===== src/rtl/clk_ena_monitor.sv =====
// Receive-side checker for the sys_clk enable bundle: tracks a 16-phase reference,
// locks onto sym_clk_ena and counts cadence errors. Optional macro: CLK_MON_PHASE_CHECK_EN.
//   state     | meaning
//   S_SEARCH  | waiting for sym_clk_ena, reference held at 0, no checks
//   S_ACQUIRE | counting clean periods; any error restarts the search
//   S_LOCKED  | locked; drops after LOSS_COUNT consecutive errored periods
module clk_ena_monitor #(
  parameter int LOCK_COUNT = 4,
  parameter int LOSS_COUNT = 2,
  parameter int ERR_W      = 8
) (
  input  logic             sys_clk,
  input  logic             reset,
  input  logic             clock_12_5_ena,
  input  logic             sam_clk_ena,
  input  logic             sym_clk_ena,
  input  logic [3:0]       clk_phase,
  input  logic             err_clr,
  output logic             locked,
  output logic             err_pulse,
  output logic [ERR_W-1:0] err_count,
  output logic [3:0]       exp_phase
);

  localparam logic [3:0] LOCK_N = 4'(LOCK_COUNT);
  localparam logic [3:0] LOSS_N = 4'(LOSS_COUNT);

  typedef enum logic [1:0] {S_SEARCH, S_ACQUIRE, S_LOCKED} state_t;

  state_t           state_q, state_d;
  logic [3:0]       phase_q, phase_d;
  logic [3:0]       good_q, good_d;
  logic [3:0]       bad_q, bad_d;
  logic             per_err_q, per_err_d;
  logic             locked_q, pulse_q;
  logic [ERR_W-1:0] cnt_q, cnt_d;
  logic             phase_bad, cyc_err, period_end;

`ifdef CLK_MON_PHASE_CHECK_EN
  assign phase_bad = (clk_phase != phase_q);
`else
  logic unused_clk_phase;
  assign unused_clk_phase = ^clk_phase;
  assign phase_bad = 1'b0;
`endif

  assign period_end = (phase_q == 4'd15);

  always_comb begin
    cyc_err   = 1'b0;
    state_d   = state_q;
    phase_d   = phase_q;
    good_d    = good_q;
    bad_d     = bad_q;
    per_err_d = per_err_q;
    if (state_q != S_SEARCH) begin
      cyc_err = (clock_12_5_ena != phase_q[0])
              | (sam_clk_ena != (phase_q[1:0] == 2'd3))
              | (sym_clk_ena != period_end)
              | phase_bad;
    end
    case (state_q)
      S_SEARCH: begin
        phase_d   = 4'd0;
        per_err_d = 1'b0;
        if (sym_clk_ena) begin
          state_d = S_ACQUIRE;
          good_d  = 4'd0;
        end
      end
      S_ACQUIRE: begin
        phase_d   = phase_q + 4'd1;
        per_err_d = 1'b0;
        if (cyc_err) begin
          state_d = S_SEARCH;
          phase_d = 4'd0;
        end else if (period_end) begin
          good_d = good_q + 4'd1;
          if (good_d == LOCK_N) begin
            state_d = S_LOCKED;
            bad_d   = 4'd0;
          end
        end
      end
      S_LOCKED: begin
        phase_d   = phase_q + 4'd1;
        per_err_d = per_err_q | cyc_err;
        // Lock only reacts at period boundaries, never to a single error.
        if (period_end) begin
          per_err_d = 1'b0;
          if (per_err_q | cyc_err) begin
            bad_d = bad_q + 4'd1;
            if (bad_d == LOSS_N) begin
              state_d = S_SEARCH;
              phase_d = 4'd0;
            end
          end else begin
            bad_d = 4'd0;
          end
        end
      end
      default: begin
        state_d = S_SEARCH;
        phase_d = 4'd0;
      end
    endcase

    cnt_d = cnt_q;
    if (err_clr)
      cnt_d = '0;
    else if (cyc_err && (cnt_q != '1))
      cnt_d = cnt_q + ERR_W'(1);
  end

  always_ff @(posedge sys_clk or posedge reset) begin
    if (reset) begin
      state_q   <= S_SEARCH;
      phase_q   <= 4'd0;
      good_q    <= 4'd0;
      bad_q     <= 4'd0;
      per_err_q <= 1'b0;
      locked_q  <= 1'b0;
      pulse_q   <= 1'b0;
      cnt_q     <= '0;
    end else begin
      state_q   <= state_d;
      phase_q   <= phase_d;
      good_q    <= good_d;
      bad_q     <= bad_d;
      per_err_q <= per_err_d;
      locked_q  <= (state_d == S_LOCKED);
      pulse_q   <= cyc_err;
      cnt_q     <= cnt_d;
    end
  end

  assign locked    = locked_q;
  assign err_pulse = pulse_q;
  assign err_count = cnt_q;
  assign exp_phase = phase_q;

endmodule


===== config.mk =====
export PLATFORM = ihp-sg13g2
export DESIGN_NAME = clk_ena_monitor
export DESIGN_NICKNAME = d
export VERILOG_FILES = /design/src/rtl/clk_ena_monitor.sv
export SDC_FILE = /design/constraint.sdc
export NUM_CORES = 1
export LEC_CHECK = 0
export BUFFER_PORTS_ARGS = -buffer_cell sg13g2_buf_1
export CAP_MARGIN = 20
export CORE_MARGIN = 22
export CORE_UTILIZATION = 47
export CTS_BUF_LIST = sg13g2_buf_16
export CTS_CLUSTER_DIAMETER = 200
export DETAILED_ROUTE_END_ITERATION = 7
export PLACE_DENSITY = 0.72
export SLEW_MARGIN = 30
export SYNTH_ARGS = -nofsm -noshare
export SYNTH_HDL_FRONTEND = slang
export SYNTH_SLANG_ARGS = --single-unit

===== constraint.sdc =====
create_clock -name sys_clk -period 1.85 [get_ports sys_clk]
set_clock_uncertainty 0.15 [all_clocks]
set_input_delay 0.4625 -clock sys_clk [delete_from_list [all_inputs] [get_ports sys_clk]]
set_output_delay 0.4625 -clock sys_clk [all_outputs]
set_load 0.05 [all_outputs]

==> results of run 1 <==
-- Yosys cell counts (4+ instances only) --
master / number
a21oi_1: 13
a21o_1: 6
and2_1: 4
nand2_1: 15
nor3_1: 6
dfrbpq_1: 24
nand3_1: 13
o21ai_1: 10
nor2_1: 11
inv_1: 10
-- report_power, final --
part | switching (mW) | internal [mW]
Clock | 0.151 | 0.393
Combinational | 0.0453 | 0.0176
Sequential | 0.00564 | 0.707
-- worst max-delay path, cell delays in order --
cell and delay (ns):
buf_1 0.09, xor2_1 0.12, o21ai_1 0.24, a221oi_1 0.14, buf_1 0.16, a21o_1 0.15, a21oi_2 0.06
-- layout by cell type, fill, tap and decap left out, types with 2 or more instances in the layout --
| cell | instances |
|---|---|
| nand2_1 | 15 |
| nor2b_1 | 3 |
| nand4_1 | 3 |
| nand3_1 | 13 |
| buf_1 | 27 |
| o21ai_1 | 10 |
| and3_1 | 3 |
| nand3b_1 | 3 |
| a21o_1 | 6 |
| buf_16 | 5 |
| a221oi_1 | 2 |
| nor2_1 | 11 |
| a22oi_1 | 2 |
| xor2_1 | 3 |
| xnor2_1 | 3 |
| inv_1 | 10 |
| nor3_1 | 6 |
| or4_1 | 3 |
| dfrbpq_1 | 24 |
| and4_1 | 2 |
| and2_1 | 4 |
| a21oi_1 | 13 |
-- area by class of cell --
type / instances / area [um2] / share of cell area
multi-input combinational: 112 / 1123 / 0.4046
timing repair buffer: 27 / 196.0 / 0.07059
sequential: 24 / 1176 / 0.4235
inverter: 10 / 54.43 / 0.01961
clock buffer: 5 / 226.8 / 0.08170
-- through the flow --
| stage | cell area (um2) | util | worst slack (ns) | std cells |
|---|---|---|---|---|
| floorplan | 2406 | - | 0.2108 | 148 |
| global route | 2776 | 0.5743 | 0.2079 | 178 |
| global placement | 2549 | 0.5274 | 0.1683 | 173 |
| detailed placement | 2549 | 0.5274 | 0.1423 | 173 |
| CTS | 2776 | 0.5743 | 0.2818 | 178 |
| finish | 2776 | 0.5743 | 0.2791 | 178 |
-- registers in the layout, indices dropped and copies added (netlist names) --
register / flops
err_count: 8
bad_q: 4
exp_phase: 4
good_q: 4
err_pulse: 1
locked: 1
per_err_q: 1
state_q: 1
-- layer usage --
layer | vias to the layer above | routed length, um | GRT usage
Metal1 | 606 | - | -
Metal2 | 523 | 2223 | 0.1194
Metal3 | 13 | 1729 | 0.06399
Metal4 | 0 | 49 | 0
Metal5 | - | 0 | 0
-- cell families (layout without fill, tap and decap cells) --
| logic type | count (synthesis) | count (layout) |
|---|---|---|
| and+or+nand+nor | 71 | 71 |
| AOI/OAI and AO/OA | 34 | 34 |
| DFF | 24 | 24 |
| buffers and inverters | 12 | 42 |
| xor gates and xnor gates | 6 | 6 |
| muxes | 1 | 1 |
-- worst paths after layout --
kind	start	endpoint	slack, ns	depth (start not counted)
hold reg to reg	err_count[4]	err_count[4]	0.16	2
setup reg to reg	exp_phase[1]	err_count[3]	0.36	6
max in group asynchronous	reset	per_err_q	0.73	3
hold / removal	err_count[4]	err_count[4]	0.16	2
min in group asynchronous	reset	exp_phase[0]	0.53	2
setup / recovery	sam_clk_ena	err_count[3]	0.28	7
==> impl_metrics.yaml, run 1 <==
synth:
  synth_top_area_share: 0.4887
  yosysTopAreaCell: "dfrbpq_1"
  syn_area_per_cell_um2: 16.26
  synth_xor_area_frac: 0.03620
  syn-cell-area_um2: 2406
  synthMuxAreaShare: 0.007542
  ys_seq_area_frac: 0.4887
  yosys-top-cells-area: "dfrbpq_1 (49%), a21oi_1 (4.9%), nand3_1 (4.9%)"
  yosysWarningCount: 1
  synth_compound_area_frac: 0.1455
  synth-simple-area-share: 0.2775
  synth_flop_cell: "dfrbpq_1"
  syn_inst: 148
  synth_seq_cells: 24
  synth_fp_nets: 158
  synth_comb_area_leader: "simple AND/OR/NAND/NOR gates"
  synth_cell_types: 29
power:
  irDropWorstVdd_v: 0.003286
  p_leak_nw: 141.8
  power_density_nw_per_um2: 475.1
  total_power_mw: 1.319
final_layout:
  num_antenna_cells: 0
  nFillCells: 265
  syn2layout_area_growth_pct: 15.38
  nets: 190
  drive_above_1_share: 0.05056
grt:
  antenna_found_initial: 0
  grt_start_max_net_pins: 9
  grt_pass1_vias: 1090
  grt_pass1_wl_um: 6624
  grt_remaining_overflow: 0
  grt_usage: 0.04406
sta:
  final-setup-viol-count: 0
  hold_ws_ns: 0.1607
  post-route-period-util: 0.8491
  drv_fanout: 0
  final.setup.tns_ns: 0
  hold_viol: 0
  fin_crit_ns: 1.571
  rsz0062_at_grt: "no"
  drv_slew: 0
  max_slew_margin: 0.9026
  worst_pin_slew_ns: 0.2443
  max_clock_freq_ghz: 0.6366
route:
  routedWlPerCell_um: 22.49
  drt-initial-drc-count: 73
  drc_errors: 0
  via_per_inst: 6.416
  ant_nets: 0
  vias: 1142
  dr.pass1.iters: 4
  wl_um: 4003
worst_setup_path:
  endpoint_kind: "flop"
  cp-start-kind: "input port"
  crit_fanout: 6
  critPathArrivalTime_ns: 1.43
  crit_type: "input port to flop"
  required_ns: 1.71
clock_tree:
  cts-resized-gates: 0
  cts_hold_buffers: 0
  cts_made_buffers: 5
  cts_num_sinks: 24
  cts_tree: "done"
  clockBufferDepth: 2
  htreeDepth: 2
  root_buffer: "buf_16"
  cts_post_setup_buffers_inserted: 0
  cts.clk_slew.worst_paths_ns: 0.02
  clk_latency_ns: 0.13
die:
  fp.dieW_um: 115.5
  io_pins: 24
  initial_utilization: 0.4977
  core_area_um2: 4834
  die_h_um: 115.5
  rows: 18
  tapCellCount: 0
  die_area_um2: 13350
run_status:
  outcome: "complete, no violations"
worst_hold_path:
  hp-class: "flop to flop"
job:
  cap_violations: 0
place:
  numPortBuffers: 19
  globalplace.congestion: 0.5032
  post-dp-hpwl_um: 3139
No activity file was read; power rests on OpenSTA's default activity.
==> inputs of run 2 (changes only) <==
Clock period 1.85 ns to 1.56 ns, I/O delays scaled along.
==> run 2 against run 1 <==
Critical endpoint is now err_count[6]. Sequential power grew 19%. Sequential share of layout area down 0.63 points. Design area is 1.8% higher. Critical path depth decreased by 1. Via count up 1.6%. Worst setup slack worse by 0.16 ns.
==> impl_metrics.yaml, run 2 (same netlist as run 1, synthesis figures left out) <==
clock_tree:
  cts_num_sinks: 24
  cts_tree: "done"
  root_buffer: "buf_16"
  clockBufferDepth: 2
  htreeDepth: 2
  cts_post_setup_buffers_inserted: 0
  cts.clk_slew.worst_paths_ns: 0.02
  clk_latency_ns: 0.13
  cts-resized-gates: 0
  cts_made_buffers: 5
  cts_hold_buffers: 0
final_layout:
  num_antenna_cells: 0
  nets: 194
  layout_common_cells: "buf_1 (30), dfrbpq_1 (22), nand2_1 (15)"
  drive_above_1_share: 0.06486
  layout.cells.non_filler: 185
  syn2layout_area_growth_pct: 17.50
  final_common_cell: "buf_1"
  final_util: 0.5848
  largest_register_ffs: 8
  fin_area_um2: 2827
sta:
  worst_pin_slew_ns: 0.2603
  hold_viol: 0
  fin_crit_ns: 1.441
  drv_slew: 0
  post-route-period-util: 0.9240
  fin_ws_ns: 0.1185
  rsz0062_at_grt: "no"
  max_slew_margin: 0.8962
  final.setup.tns_ns: 0
  hold_ws_ns: 0.1628
  final-setup-viol-count: 0
  drv_fanout: 0
  max_clock_freq_ghz: 0.6937
power:
  p_leak_nw: 141.5
  power_density_nw_per_um2: 558.7
  irDropWorstVdd_v: 0.003684
  total_power_mw: 1.579
grt:
  grt_start_max_net_pins: 9
  grt_usage: 0.04760
  grtUsagemetal3: 0.06976
  grt.busiest_layer: "Metal2"
  antenna_found_initial: 0
  grt_pass1_vias: 1209
  metal2_usage: 0.1282
  grt_remaining_overflow: 0
  grt_pass1_wl_um: 7286
  use_metal4: 0
worst_setup_path:
  crit_start: "exp_phase[2]"
  crit_fanout: 6
  r2r_slack_ns: 0.12
  worstPathCellList: "and4_2, xnor2_1, a221oi_1, buf_1, and4_1, nor3_1"
  cp-start-kind: "flop"
  crit_type: "flop to flop"
  cpMaxStageDelayCell: "dfrbpq_1"
  endpoint_kind: "flop"
  r2r-end: "err_count[6]"
  slowest_delay_ns: 0.23
  required_ns: 1.42
  critPathArrivalTime_ns: 1.30
  rr_startpoint: "exp_phase[2]"
  r2r_cells: 6
route:
  vias: 1160
  via_per_inst: 6.270
  ant_nets: 0
  drc_errors: 0
  wl_um: 4357
  routedWlPerCell_um: 23.55
  drt-initial-drc-count: 70
  dr.pass1.iters: 4
worst_hold_path:
  hp-class: "flop to flop"
  min_path_cells: 2
  hold_path_end: "err_count[4]"
  min_from: "err_count[4]"
die:
  die_h_um: 115.5
  io_pins: 24
  rows: 18
  die_area_um2: 13350
  initial_utilization: 0.4977
  core_area_um2: 4834
  fp.dieW_um: 115.5
  tapCellCount: 0
run_status:
  outcome: "complete, no violations"
place:
  preCtsSetupSlack_ns: -0.01119
  place_inst: 177
  post-dp-hpwl_um: 3298
  numPortBuffers: 19
  post_dp_cell_area_um2: 2584
  globalplace.congestion: 0.5034
job:
  cap_violations: 0
==> run 2: changes by cell type in the layout (fill, tap and decap cells not counted), sizes merged <==
cell | previous run | this run
buf | 32 | 36
inv | 10 | 13
==> run 2: worst max-delay path by stage <==
stage                   endpoint  depth (start not counted)
floorplan           err_count[3]                          5
CTS                 err_count[6]                          7
global placement    err_count[3]                          7
finish              err_count[6]                          6
detailed placement  err_count[3]                          7
global route        err_count[6]                          6
==> run 2: layer usage <==
layer	wire length (um)	up-vias	share of wire
Metal4	187	0	0.043
Metal5	0	-	0
Metal2	2381	511	0.55
Metal3	1789	29	0.41
Metal1	-	620	-
==> run 2: final cells by class <==
| class | instances | area (um2) |
|---|---|---|
| fill | 253 | 2007 |
| sequential | 24 | 1179 |
| multi-input combinational | 112 | 1123 |
| clock buffer | 5 | 226.8 |
| timing repair buffer | 31 | 226.8 |
| inverter | 10 | 54.43 |
| clock inverter | 3 | 16.33 |
==> run 2: power breakdown <==
part / internal (mW) / switching (mW) / total [mW]
Clock: 0.472 / 0.184 / 0.656
Sequential: 0.838 / 0.00844 / 0.847
Combinational: 0.0230 / 0.0531 / 0.0761
==> run 2: worst max-delay path, delay by kind of cell (launching register included) <==
kind / cells / cell delay, ns
xor gates and xnor gates: 1 / 0.15
and+or+nand+nor: 3 / 0.45
DFF: 1 / 0.23
AOI/OAI and AO/OA: 1 / 0.18
buffers and inverters: 1 / 0.16
==> inputs of run 3 (changes only) <==
Settings changed: CELL_PAD_IN_SITES_DETAIL_PLACEMENT set to 0, CELL_PAD_IN_SITES_GLOBAL_PLACEMENT set to 1, CORE_UTILIZATION 47 to 44, PLACE_DENSITY 0.72 to 0.82.
==> run 3 against run 2 <==
Clock-buffer cell count is the same. Non-clock buffer count grew 3. Utilization shrank 4.4 points. Critical path type is now input port to flop. Largest cell class unchanged.
==> impl_metrics.yaml, run 3 (same netlist as run 1, synthesis figures left out) <==
grt:
  grt_pass1_wl_um: 6789
  antenna_found_initial: 0
  grt_usage: 0.04353
  grt_pass1_vias: 1180
  grt_remaining_overflow: 0
  grt_start_max_net_pins: 9
worst_setup_path:
  crit_type: "input port to flop"
  crit_fanout: 6
  rr_startpoint: "exp_phase[1]"
  endpoint_kind: "flop"
  required_ns: 1.42
  cp-start-kind: "input port"
  crit_start: "sam_clk_ena"
  critPathArrivalTime_ns: 1.30
clock_tree:
  htreeDepth: 2
  cts_tree: "done"
  cts-resized-gates: 0
  cts.clk_slew.worst_paths_ns: 0.02
  cts_num_sinks: 24
  clockBufferDepth: 2
  cts_made_buffers: 5
  cts_post_setup_buffers_inserted: 0
  clk_latency_ns: 0.13
  cts_hold_buffers: 0
  root_buffer: "buf_16"
die:
  die_area_um2: 13910
  tapCellCount: 0
  rows: 19
  core_area_um2: 5274
  die_h_um: 117.9
  initial_utilization: 0.4561
  fp.dieW_um: 117.9
  io_pins: 24
place:
  numPortBuffers: 19
  post-dp-hpwl_um: 3129
  place_inst: 180
  globalplace.congestion: 0.5070
sta:
  hold_ws_ns: 0.1630
  final-setup-viol-count: 0
  post-route-period-util: 0.9250
  fin_crit_ns: 1.443
  max_clock_freq_ghz: 0.6930
  drv_slew: 0
  drv_fanout: 0
  max_slew_margin: 0.8980
  rsz0062_at_grt: "no"
  hold_viol: 0
  worst_pin_slew_ns: 0.2557
final_layout:
  drive_above_1_share: 0.06915
  syn2layout_area_growth_pct: 18.48
  num_antenna_cells: 0
  largest_register_ffs: 8
  layout.cells.non_filler: 188
  layout_common_cells: "buf_1 (32), dfrbpq_1 (22), nand2_1 (15)"
  final_common_cell: "buf_1"
  nets: 197
  nFillCells: 319
power:
  clkPwrFrac: 0.416
  p_seq_frac: 0.535
  power_frac_comb: 0.049
  irDropWorstVdd_v: 0.004420
  cell_internal_pwr_mw: 1.335
  power_density_nw_per_um2: 554.8
  p_sw_uw: 246.2
  sw_frac_of_total: 0.1557
  p_leak_nw: 162.1
route:
  ant_nets: 0
  drt-initial-drc-count: 63
  drc_errors: 0
  dr.pass1.iters: 4
  via_per_inst: 6.191
  vias: 1164
  wl_um: 4118
  routedWlPerCell_um: 21.90
worst_hold_path:
  hp-class: "flop to flop"
  min_from: "per_err_q"
run_status:
  outcome: "complete, no violations"
job:
  cap_violations: 0
## run 3: power groups by stage
stage                     registers (mW)  logic (mW)  clock network [mW]
after CTS                          0.846      0.0789               0.664
after detailed placement           0.852      0.0784                   0
after floorplan                    0.863      0.0393                   0
final                              0.846      0.0780               0.657
after global routing               0.847      0.0864               0.687
after global placement             0.851      0.0769                   0
## run 3: area by class of cell
class | count | area, um2 | share of cell area
sequential | 24 | 1179 | 0.4137
multi-input combinational | 112 | 1123 | 0.3940
timing repair buffer | 34 | 250.4 | 0.08784
clock buffer | 5 | 226.8 | 0.07957
inverter | 10 | 54.43 | 0.01910
clock inverter | 3 | 16.33 | 0.005729
## run 3: metrics by stage
step	utilization	total power, mW	setup WS, ns	cell area, um2	TNS, ns
3_5_place_dp	0.4943	0.9305	-0.04050	2607	-0.1594
3_3_place_gp	0.4943	0.9282	0.004738	2607	0
4_1_cts	0.5404	1.589	0.09945	2850	0
5_1_grt	0.5404	1.620	0.02243	2850	0
2_1_floorplan	-	0.9025	0.03071	2410	0
6_report	0.5404	1.581	0.1171	2850	0
## run 3: per-layer routing
layer	track usage	vias to the layer above	wire length (um)	part of all wire
Metal5	0	-	0	0
Metal4	0	0	28	0.0068
Metal3	0.06795	9	1888	0.46
Metal2	0.1117	527	2201	0.53
Metal1	-	628	-	-
## run 3: critical path, stage by stage
cell and delay (ns):
buf_1 0.08, xor2_1 0.12, o21ai_1 0.25, a221oi_1 0.15, buf_2 0.13, a21o_1 0.13
a21oi_2 0.05
## run 3: final timing paths
path | endpoint | slack (ns) | cells after the start
worst max-delay path | err_count[3] | 0.12 | 7
worst min-delay path | per_err_q | 0.16 | 2
worst max register to register | err_count[6] | 0.14 | 6
worst min register to register | per_err_q | 0.16 | 2
min in group asynchronous | err_count[1] | 0.44 | 2
max in group asynchronous | bad_q[1] | 0.51 | 3
